File: config.mk
export PLATFORM = asap7
export DESIGN_NAME = hcu_scheduler
export DESIGN_NICKNAME = d
export VERILOG_FILES = /design/src/rtl/hcu_scheduler.sv
export SDC_FILE = /design/constraint.sdc
export NUM_CORES = 1
export LEC_CHECK = 0
export BUFFER_PORTS_ARGS = -buffer_cell BUFx2_ASAP7_75t_R
export CORE_UTILIZATION = 45
export CORNER = TC
export CTS_CLUSTER_DIAMETER = 40
export DETAILED_ROUTE_END_ITERATION = 8
export HOLD_SLACK_MARGIN = 8.0
export PLACE_DENSITY_LB_ADDON = 0.12
export SLEW_MARGIN = 20
export SYNTH_ARGS = -nofsm -noshare
export SYNTH_HDL_FRONTEND = slang
export SYNTH_SLANG_ARGS = --single-unit
File: constraint.sdc
# times in ps, capacitances in fF
create_clock -name clk -period 915 [get_ports clk]
set_clock_uncertainty 10 [all_clocks]
set_input_delay 183 -clock clk [delete_from_list [all_inputs] [get_ports clk]]
set_output_delay 183 -clock clk [all_outputs]
set_load 5 [all_outputs]
File: src/rtl/hcu_scheduler.sv
// Hazard control unit: operand forwarding, load-use and memory-wait stalls,
// redirect flushes, memory-timeout error and stall/flush performance counters.
//
// state | meaning
// RUN   | normal issue; load-use and redirect resolved combinationally
// MWAIT | data memory busy; whole pipe held, wait_cnt counts wait cycles
// ERR   | memory timed out; pipe frozen, mem_err held until reset
module hcu_scheduler #(
  parameter int MEM_TIMEOUT = 255,
  parameter int CNT_W = 32
) (
  input  logic             clk,
  input  logic             reset,
  input  logic [4:0]       A1_E,
  input  logic [4:0]       A2_E,
  input  logic [4:0]       A3_W,
  input  logic             RegWE_E_W,
  input  logic [4:0]       A4_W,
  input  logic             RegWE_W_W,
  input  logic [4:0]       A4_W2,
  input  logic             RegWE_W_W2,
  input  logic             MemAccessW,
  input  logic             mem_ready,
  input  logic [1:0]       PCSrcE,
  output logic             StallF,
  output logic             StallD,
  output logic             StallE,
  output logic             StallW,
  output logic             FlushD,
  output logic             FlushE,
  output logic             FlushW,
  output logic [1:0]       fwdA_E,
  output logic [1:0]       fwdB_E,
  output logic             mem_err,
  output logic [CNT_W-1:0] stall_cnt,
  output logic [CNT_W-1:0] flush_cnt
);

  typedef enum logic [1:0] {RUN, MWAIT, ERR} state_t;

  localparam logic [7:0] TIMEOUT = 8'(MEM_TIMEOUT);

  state_t     state;
  logic [7:0] wait_cnt;
  logic       mem_stall;
  logic       load_use;
  logic       front_stall;
  logic       redirect;

  // Writeback result takes priority over the load-stall buffer; x0 never forwards.
  function automatic logic [1:0] fwd_sel(input logic [4:0] src, input logic [4:0] a3,
                                         input logic we_e, input logic [4:0] a4w2,
                                         input logic we_w2);
    if (src == 5'd0)              return 2'b00;
    else if (we_e && src == a3)   return 2'b01;
    else if (we_w2 && src == a4w2) return 2'b10;
    else                          return 2'b00;
  endfunction

  always_comb begin
    mem_stall = 1'b1;
    case (state)
      RUN:     mem_stall = MemAccessW & ~mem_ready;
      MWAIT:   mem_stall = ~mem_ready;
      default: mem_stall = 1'b1;
    endcase
    load_use = ~mem_stall & RegWE_W_W & (A4_W != 5'd0) &
               ((A4_W == A1_E) | (A4_W == A2_E));
    front_stall = mem_stall | load_use;
    redirect    = ~front_stall & (PCSrcE != 2'b00);
  end

  assign StallF = front_stall;
  assign StallD = front_stall;
  assign StallE = front_stall;
  assign StallW = mem_stall;
  assign FlushD = redirect;
  assign FlushE = redirect;
  assign FlushW = load_use;
  assign fwdA_E = fwd_sel(A1_E, A3_W, RegWE_E_W, A4_W2, RegWE_W_W2);
  assign fwdB_E = fwd_sel(A2_E, A3_W, RegWE_E_W, A4_W2, RegWE_W_W2);

  always_ff @(posedge clk or negedge reset) begin
    if (!reset) begin
      state     <= RUN;
      wait_cnt  <= 8'd0;
      mem_err   <= 1'b0;
      stall_cnt <= '0;
      flush_cnt <= '0;
    end else begin
      case (state)
        RUN: begin
          if (MemAccessW && !mem_ready) begin
            state    <= MWAIT;
            wait_cnt <= 8'd1;
          end
        end
        MWAIT: begin
          if (mem_ready) begin
            state    <= RUN;
            wait_cnt <= 8'd0;
          end else if (wait_cnt == TIMEOUT) begin
            state   <= ERR;
            mem_err <= 1'b1;
          end else begin
            wait_cnt <= wait_cnt + 8'd1;
          end
        end
        default: begin
          state   <= ERR;
          mem_err <= 1'b1;
        end
      endcase
      if (state != ERR) begin
        stall_cnt <= stall_cnt + CNT_W'(StallF);
        flush_cnt <= flush_cnt + CNT_W'(FlushE);
      end
    end
  end

endmodule

==> flow_summary.ini, run 1 <==
[worst_setup_path]
crit_required_ps = 722
cp-end-kind = output pin
startpoint_type = primary input
r2r_cells = 6
cp.arrival_ps = 438
path_class = in -> out
r2r_end = stall_cnt[22]$_DFFE_PN0P_
reg2reg_slack_ps = 517
cp_max_fo = 6
crit-reg2reg-launch = stall_cnt[13]$_DFFE_PN0P_

[placement]
routabilityCongestion = 0.544
hpwl_um = 994
dp_slack_ps = 283
dp_cells = 692
numPortBuffers = 109

[finish]
fin_cells = 707
antenna_cells = 0
final_nets = 651
drive_above_1_share = 0.388
area_growth_pct = 22.5
fill_cells = 789
final_util = 0.570

[floorplan]
dieHeight_um = 13.9
coreArea_um2 = 138
die_area_um2 = 194
rows = 43
die_w_um = 13.9
start_util = 0.465
io_pins = 110

[run_status]
status = complete, no violations

[power_and_ir_drop]
leakage_nw = 62.0
p_per_area_mw_per_mm2 = 2050
vdd_drop_max_v = 0.00101

[run]
maxCapViolations = 0

[logic_synthesis]
ys_warn_count = 1
yosys.cell_types.count = 33
synth_area_per_cell_um2 = 0.149
synth_seq_cells = 75
syn_area_um2 = 64.2
synth_cells = 432
yosysSeqAreaShare = 0.443

[global_routing]
grt_overflow = 0
grt_usage = 0.0817
grt_max_degree = 76
grt_pass1_vias = 4344
grt_pass1_wl_mm = 2.06

[min_path]
holdPathEnd = stall_cnt[28]$_DFFE_PN0P_
worstHoldPathCells = 2
hold_path_class = reg -> reg
min_from = stall_cnt[28]$_DFFE_PN0P_

[timing]
worst_pin_slew_ps = 270
fin_ws_ps = 284
setup_violations = 0
min_period_ps = 631
maxSlewViolCount = 0
rsz0062_at_grt = no
fmax_mhz = 1590
final_hold_viol_count = 0
finalCritPeriodShare = 0.689
maxSlewHeadroom = 0.156
final.setup.tns_ps = 0
whs_ps = 61.0

[drt]
final_antenna_net_count = 0
drt-initial-drc-count = 54
vias = 4529
totalWireLength_mm = 1.27
drt-pass1-iter-count = 3
wl_per_cell_um = 1.80
drc = 0
viasPerCell = 6.41

[clock_network]
hold_buffers = 0
clkLatencyLatePin_ps = 65
clk_pin_slew_ps = 25
cts_setup_buffers = 0
clk_path_buf_depth = 2
clkSinkCount = 75
cts-root-buf = BUFx4
tritoncts = built
cts_buffers = 9
cts_htree_levels = 3
ctsResizeCount = 0
[critical path, stage by stage]
cell and delay, ps:
BUFx2 23, XOR2x2 29, OR5x2 57, AO21x1 39, NAND2x1 40, NOR2x1 28
BUFx2 34
[cell usage after synthesis (all sizes together)]
library cell  instances  area share
OA222                 1      0.0027
AOI22                 2      0.0045
AO22                  1      0.0020
NAND2                 8       0.011
AND2                 10       0.014
NOR2                 13       0.018
TIEHI                 1     0.00068
NOR3                  3      0.0075
OR4                  22       0.036
INV                  87       0.059
OA21                  9       0.014
XNOR2                66        0.17
BUF                  10       0.015
AND5                  3      0.0055
OR3                  37       0.050
DFFASRHQN            75        0.44
OR2                   8       0.011
AO221                 1      0.0023
OR5                  20       0.038
AOI21                 2      0.0036
AO21                 19       0.026
AND4                  3      0.0048
XOR2                 14       0.035
AO32                  2      0.0036
OA211                 4      0.0073
OAI21                 6       0.011
AND3                  5      0.0068
[final cells by class]
class,instances,area (um^2),area share
Tap cell,86,2.51,0.0319
Inverter,87,3.81,0.0484
Timing Repair Buffer,110,8.03,0.102
Multi-Input combinational cell,259,30.9,0.393
Clock buffer,12,1.40,0.0178
Tie cell,75,3.28,0.0417
Clock inverter,3,0.248,0.00315
Sequential cell,75,28.4,0.362
[flip-flops by register name, indices dropped and copies added (netlist names)]
name and flops:
mem_err 1, state 2, flush_cnt 32, stall_cnt 32
wait_cnt 8
[per-layer routing]
metal,GRT usage,vias to the layer above,wire (um)
M1,-,1709,-
M2,0.180,2497,489
M3,0.159,246,609
M4,0.0289,77,106
M5,0.0347,0,66
M6,0,0,0
M7,0,-,0
[metrics by stage]
step | total power [W] | cell area [um^2]
after global placement | 0.0000994 | 76.9
after global routing | 0.000167 | 78.6
after CTS | 0.000162 | 78.6
final | 0.000161 | 78.6
after detailed placement | 0.0000997 | 76.9
after floorplan | 0.0000903 | 67.4
[power by group]
group	total [W]	leakage (nW)	switching, W	internal (W)
logic	0.0000251	47.0	0.0000143	0.0000107
registers	0.0000724	13.0	0.00000200	0.0000704
clock network	0.0000635	2.04	0.0000341	0.0000293
[cell families (layout without fill, tap and decap cells)]
kind of cell,count (synthesis),after routing,synth area share
AOI/OAI and AO/OA,47,47,0.0773
xor gates and xnor gates,80,80,0.202
buffers and inverters,97,212,0.0748
DFF,75,75,0.443
other,1,75,0.000682
and+or+nand+nor,132,132,0.203
[cells in the final DEF, fill, tap and decap left out, types with 9 or more instances in the layout]
| cell | Yosys | routed |
|---|---|---|
| TIEHIx1 | 1 | 75 |
| BUFx2 | 6 | 110 |
| OR4x1 | 16 | 16 |
| AO21x1 | 19 | 19 |
| XOR2x2 | 14 | 14 |
| BUFx4 | 0 | 9 |
| NOR2x1 | 13 | 13 |
| INVx1 | 87 | 87 |
| OR5x1 | 15 | 15 |
| XNOR2x2 | 59 | 59 |
| OR3x1 | 37 | 37 |
| OA21x2 | 9 | 9 |
| AND2x2 | 10 | 10 |
| DFFASRHQNx1 | 75 | 75 |
[how the worst max path moves through the flow]
stage                       start     end  cells past startpoint
after detailed placement  A2_E[3]  FlushE                      7
after global placement    A2_E[3]  FlushD                      7
final                     A2_E[3]  FlushD                      7
after CTS                 A2_E[3]  FlushE                      7
after global routing      A2_E[3]  FlushD                      7
after floorplan           A4_W[2]  FlushE                      6
Power figures use the tool's default switching activity.
==> run 2: changes to the inputs <==
--- a/config.mk
+++ b/config.mk
@@ -5,6 +5,7 @@
 export SDC_FILE = /design/constraint.sdc
 export NUM_CORES = 1
 export LEC_CHECK = 0
+export ABC_AREA = 1
 export BUFFER_PORTS_ARGS = -buffer_cell BUFx2_ASAP7_75t_R
 export CORE_UTILIZATION = 45
 export CORNER = TC
==> constraint.sdc (replaced) <==
# times in ps, capacitances in fF
create_clock -name clk -period 522 [get_ports clk]
set_clock_uncertainty 10 [all_clocks]
set_input_delay 104.4 -clock clk [delete_from_list [all_inputs] [get_ports clk]]
set_output_delay 104.4 -clock clk [all_outputs]
set_load 5 [all_outputs]
==> run 2 against run 1 <==
Critical path depth shrank 2. Sequential share of layout area shrank 2.8 points. Via count grew 3.2%. Setup slack lost 190 ps.
==> flow_summary.ini, run 2 <==
[finish]
final_common_cell = BUFx2
biggestRegsByFlops = flush_cnt (32), stall_cnt (32), wait_cnt (8)
fill_cells = 841
final_nets = 713
area_growth_pct = 22.4
regArea_um2 = 28.4
fin_area_um2 = 85.1
drive_above_1_share = 0.382
multiInputGateArea_um2 = 36.4
layout_common_cells = 110 x BUFx2, 93 x INVx1, 75 x DFFASRHQNx1, 75 x TIEHIx1, 68 x XOR2x2
antenna_cells = 0

[run_status]
status = complete, no violations

[worst_setup_path]
timing.critical_path.slowest_cell_delay_ps = 82
path_depth = 5
r2r_cells = 6
cp-endpoint = FlushE
reg2reg_slack_ps = 159
setup.worst_path.start = state[0]$_DFFE_PN0P_
slowest_stage = DFFASRHQNx1
path_cells = OAI21x1 > NOR2x1 > INVx1 > NOR3x2 > BUFx2
path_class = reg -> out
worst-path-buf-inv = 2
crit_required_ps = 408
crit_family = flip-flops
crit-reg2reg-launch = state[0]$_DFFE_PN0P_
startpoint_type = flip-flop
cp-end-kind = output pin
r2r_end = stall_cnt[28]$_DFFE_PN0P_
cp.arrival_ps = 315
cp_max_fo = 6

[drt]
drt-initial-drc-count = 112
viasPerCell = 6.04
wl_per_cell_um = 1.75
final_antenna_net_count = 0
drt-pass1-iter-count = 3
vias = 4673
drc = 0
totalWireLength_mm = 1.36

[logic_synthesis]
synth_flop_cell = DFFASRHQNx1
syn_area_um2 = 69.5
yosys-top-cells-area = DFFASRHQNx1 41%, XOR2x2 16%, INVx1 5.8%
synth_seq_cells = 75
yosys.area.top_type = DFFASRHQNx1
synthTopCellsByCount = 93 x INVx1, 75 x DFFASRHQNx1, 68 x XOR2x2
netlist.area_leader.share = 0.409
synth_area_per_cell_um2 = 0.143
synth_most_common_cell = INVx1
synthArstFlopShare = 1.00
yosys.cell_types.count = 34
yosysSeqAreaShare = 0.409
synth_cells = 488
ys_warn_count = 1

[timing]
rsz0062_at_grt = no
setup_violations = 0
worst_pin_slew_ps = 120
final_hold_viol_count = 0
final.setup.tns_ps = 0
fmax_mhz = 2330
min_period_ps = 429
finalCritPeriodShare = 0.822
maxSlewViolCount = 0
maxSlewHeadroom = 0.625

[placement]
placed_area_um2 = 83.2
numPortBuffers = 109
hpwl_mm = 1.10
routabilityCongestion = 0.558

[global_routing]
grt_pass1_vias = 4610
grt_overflow = 0
grt_max_degree = 53
grt_usage = 0.0823
grt_pass1_wl_mm = 2.21

[clock_network]
clk_path_buf_depth = 2
clk_pin_slew_ps = 24
hold_buffers = 0
cts_htree_levels = 3
ctsResizeCount = 0
clkLatencyLatePin_ps = 64
tritoncts = built
cts_setup_buffers = 0
cts_buffers = 9
cts-root-buf = BUFx4
clkSinkCount = 75

[floorplan]
dieHeight_um = 14.4
coreArea_um2 = 150
die_area_um2 = 208
rows = 45
die_w_um = 14.4
io_pins = 110
start_util = 0.463

[min_path]
hold_path_class = in -> async

[power_and_ir_drop]
vdd_drop_max_v = 0.00152
p_per_area_mw_per_mm2 = 5770
leakage_nw = 64.8

[run]
maxCapViolations = 0
-- run 2: cell types whose count changed after synthesis, sizes merged, moves of 20 or more --
cell   before  now
XOR2       14   72
XNOR2      66   11
AND3        5   47
NOR2       13   48
OR3        37    6
NAND2       8   28
-- run 2: power breakdown --
group          internal [W]  total (W)  switching (W)
logic             0.0000777   0.000194       0.000117
clock network     0.0000635   0.000124      0.0000603
registers          0.000153   0.000173      0.0000198
-- run 2: metrics by stage --
| step | utilization | power [W] | setup slack (ps) | instances | hold WS, ps |
|---|---|---|---|---|---|
| 5_1_grt | 0.567 | 0.000509 | 82.2 | 774 | 41.5 |
| 3_3_place_gp | 0.554 | 0.000371 | 116 | 758 | 49.4 |
| 2_1_floorplan | - | 0.000325 | 116 | 562 | 47.8 |
| 6_report | 0.567 | 0.000491 | 93.0 | 774 | 41.7 |
| 3_5_place_dp | 0.554 | 0.000372 | 114 | 758 | 50.9 |
| 4_1_cts | 0.567 | 0.000494 | 92.2 | 774 | 43.8 |
-- run 2: worst min path at each step --
stage                                       start                        end  slack (ps)  cells after the start
after global routing                        reset  stall_cnt[20]$_DFFE_PN0P_          41                      1
after floorplan           wait_cnt[2]$_DFFE_PN0P_    wait_cnt[2]$_DFFE_PN0P_          48                      1
after global placement    wait_cnt[2]$_DFFE_PN0P_    wait_cnt[2]$_DFFE_PN0P_          49                      1
after detailed placement  wait_cnt[2]$_DFFE_PN0P_    wait_cnt[2]$_DFFE_PN0P_          51                      1
after CTS                                   reset  stall_cnt[20]$_DFFE_PN0P_          44                      1
final                                       reset  stall_cnt[20]$_DFFE_PN0P_          42                      1
-- run 2: final cells by class --
cell class                      count  share of cell area
Inverter                           96              0.0498
Multi-Input combinational cell    311               0.428
Tie cell                           75              0.0385
Clock inverter                      2             0.00206
Sequential cell                    75               0.334
Clock buffer                       14              0.0206
Timing Repair Buffer              111              0.0961
Tap cell                           90              0.0308
-- run 2: per-layer routing --
metal	wire, um	track usage
M7	0	0
M6	0	0
M5	42	0.0261
M4	125	0.0360
M3	646	0.158
M2	542	0.185
-- run 2: cells by family (layout without fill, tap and decap cells) --
kind of cell,count (synthesis),in the layout,share of synthesized area
flops,75,75,0.409
buf+inv,101,223,0.0667
simple gates,190,190,0.272
compound gates,38,38,0.0595
xor+xnor,83,83,0.192
other cells,1,75,0.000629
==> run 3: changes to the inputs <==
==> constraint.sdc (replaced) <==
# times in ps, capacitances in fF
create_clock -name clk -period 429 [get_ports clk]
set_clock_uncertainty 10 [all_clocks]
set_input_delay 85.8 -clock clk [delete_from_list [all_inputs] [get_ports clk]]
set_output_delay 85.8 -clock clk [all_outputs]
set_load 5 [all_outputs]
==> run 3 against run 2 <==
Die area is the same. Wire length rose by 0.81%. Worst hold slack lost 18 ps. Combinational power is 22% higher. Highest routed layer unchanged. Sequential power up 21%. Register-to-register slack lost 92 ps. Non-clock buffer count unchanged. Largest cell class unchanged.
==> flow_summary.ini, run 3 (synthesis gave the netlist of run 2 again) <==
[drt]
vias = 4750
wl_m3_um = 663
wl_m4_um = 135
wl_per_cell_um = 1.77
drc = 0
final_antenna_net_count = 0
viasPerCell = 6.14
drt-pass1-iter-count = 2
drt-initial-drc-count = 127
drt-m2-wl_um = 529
totalWireLength_mm = 1.37

[timing]
worst_pin_slew_ps = 125
setup_violations = 0
min_period_ps = 409
fmax_mhz = 2440
rsz0062_at_grt = no
maxSlewHeadroom = 0.611
final_hold_viol_count = 0
maxSlewViolCount = 0
final.setup.tns_ps = 0
finalCritPeriodShare = 0.953

[clock_network]
cts_setup_buffers = 0
clk_path_buf_depth = 2
clkLatencyLatePin_ps = 66
cts_htree_levels = 3
hold_buffers = 0
ctsResizeCount = 0
cts-root-buf = BUFx4
clk_pin_slew_ps = 24
clkSinkCount = 75
tritoncts = built
cts_buffers = 9

[finish]
drive_above_1_share = 0.382
biggestRegsByFlops = flush_cnt (32), stall_cnt (32), wait_cnt (8)
fill_cells = 863
antenna_cells = 0
fin_area_um2 = 84.9
area_growth_pct = 22.1
final_nets = 713
final_common_cell = BUFx2
layout_common_cells = 111 x BUFx2, 93 x INVx1, 75 x DFFASRHQNx1, 75 x TIEHIx1, 68 x XOR2x2

[floorplan]
die_w_um = 14.4
rows = 45
die_area_um2 = 208
coreArea_um2 = 150
io_pins = 110
dieHeight_um = 14.4
start_util = 0.463

[power_and_ir_drop]
pwr-share-seq = 0.361
p_per_area_mw_per_mm2 = 6880
power.switching_w = 0.000240
intPower_w = 0.000344
leakage_nw = 64.4
p_sw_frac = 0.411
vdd_drop_max_v = 0.00189
pwr-share-comb = 0.405
clock_power_share = 0.235

[global_routing]
grt_pass1_wl_mm = 2.21
grt_usage = 0.0829
grt_max_degree = 51
grt_pass1_vias = 4640
grt_overflow = 0

[placement]
hpwl_mm = 1.10
placed_area_um2 = 83.2
routabilityCongestion = 0.563
numPortBuffers = 109

[worst_setup_path]
startpoint_type = flip-flop
timing.critical_path.slowest_cell_delay_ps = 81
path_cells = OAI21x1 > NOR2x1 > INVx1 > NOR3x2 > BUFx2
crit_required_ps = 333
crit_family = flip-flops
cp_max_fo = 6
worst-path-buf-inv = 2
slowest_stage = DFFASRHQNx1
cp.arrival_ps = 313
cp-end-kind = output pin
path_class = reg -> out

[run_status]
status = complete, no violations

[run]
maxCapViolations = 0

[min_path]
hold_path_class = in -> async
## run 3: changes by cell type in the layout (fill, tap and decap cells not counted)
cell    delta
BUFx10     -1
INVx3      +1
BUFx2      +1
BUFx8      -1
## run 3: cell type report
| cell class | instances | area [um^2] | area share |
|---|---|---|---|
| tie | 75 | 3.28 | 0.0386 |
| multi-input combinational | 311 | 36.4 | 0.429 |
| timing repair buffer | 111 | 8.18 | 0.0964 |
| sequential | 75 | 28.4 | 0.335 |
| clock buffer | 13 | 1.44 | 0.0170 |
| clock inverter | 3 | 0.248 | 0.00292 |
| inverter | 96 | 4.24 | 0.0500 |
| tap | 90 | 2.62 | 0.0309 |
## run 3: path summary, 6_finish.rpt
kind                            cells past startpoint                 startpoint                   endpoint  slack [ps]
worst max-delay path                                5       state[0]$_DFFE_PN0P_                     FlushE          20
min in group clk                                    1  flush_cnt[23]$_DFFE_PN0P_  flush_cnt[23]$_DFFE_PN0P_          50
worst min-delay path                                1                      reset  stall_cnt[30]$_DFFE_PN0P_          24
max in group asynchronous                           2                      reset    wait_cnt[0]$_DFFE_PN0P_         281
worst max register to register                      6       state[0]$_DFFE_PN0P_  stall_cnt[28]$_DFFE_PN0P_          67
worst min register to register                      1  flush_cnt[23]$_DFFE_PN0P_  flush_cnt[23]$_DFFE_PN0P_          50
## run 3: power by group through the flow
stage          clock network, W  registers, W  logic, W
3_5_place_dp                  0      0.000215  0.000238
6_report               0.000137      0.000210  0.000236
3_3_place_gp                  0      0.000215  0.000237
2_1_floorplan                 0      0.000213  0.000183
5_1_grt                0.000148      0.000212  0.000248
4_1_cts                0.000140      0.000210  0.000238
## run 3: metal layers
metal / global-route usage / part of all wire
M5: 0.0230 / 0.029
M7: 0 / 0
M2: 0.185 / 0.39
M3: 0.161 / 0.48
M4: 0.0389 / 0.099
M6: 0 / 0
## run 3: stage by stage
step / util / setup slack, ps / hold slack, ps / power (W) / std cells
after global placement: 0.554 / 56.9 / 49.5 / 0.000452 / 758
after detailed placement: 0.554 / 54.4 / 51.7 / 0.000453 / 758
final: 0.565 / 20.0 / 23.9 / 0.000584 / 774
after floorplan: - / 59.9 / 47.8 / 0.000396 / 562
after CTS: 0.565 / 16.1 / 25.2 / 0.000589 / 774
after global routing: 0.565 / 4.82 / 23.1 / 0.000608 / 774
## run 3: worst reg2reg max path: cells and delay by family (launching register included)
kind	cells	stage delay, ps
DFF	1	81
xor gates and xnor gates	1	25
buffers and inverters	1	40
and+or+nand+nor	4	190
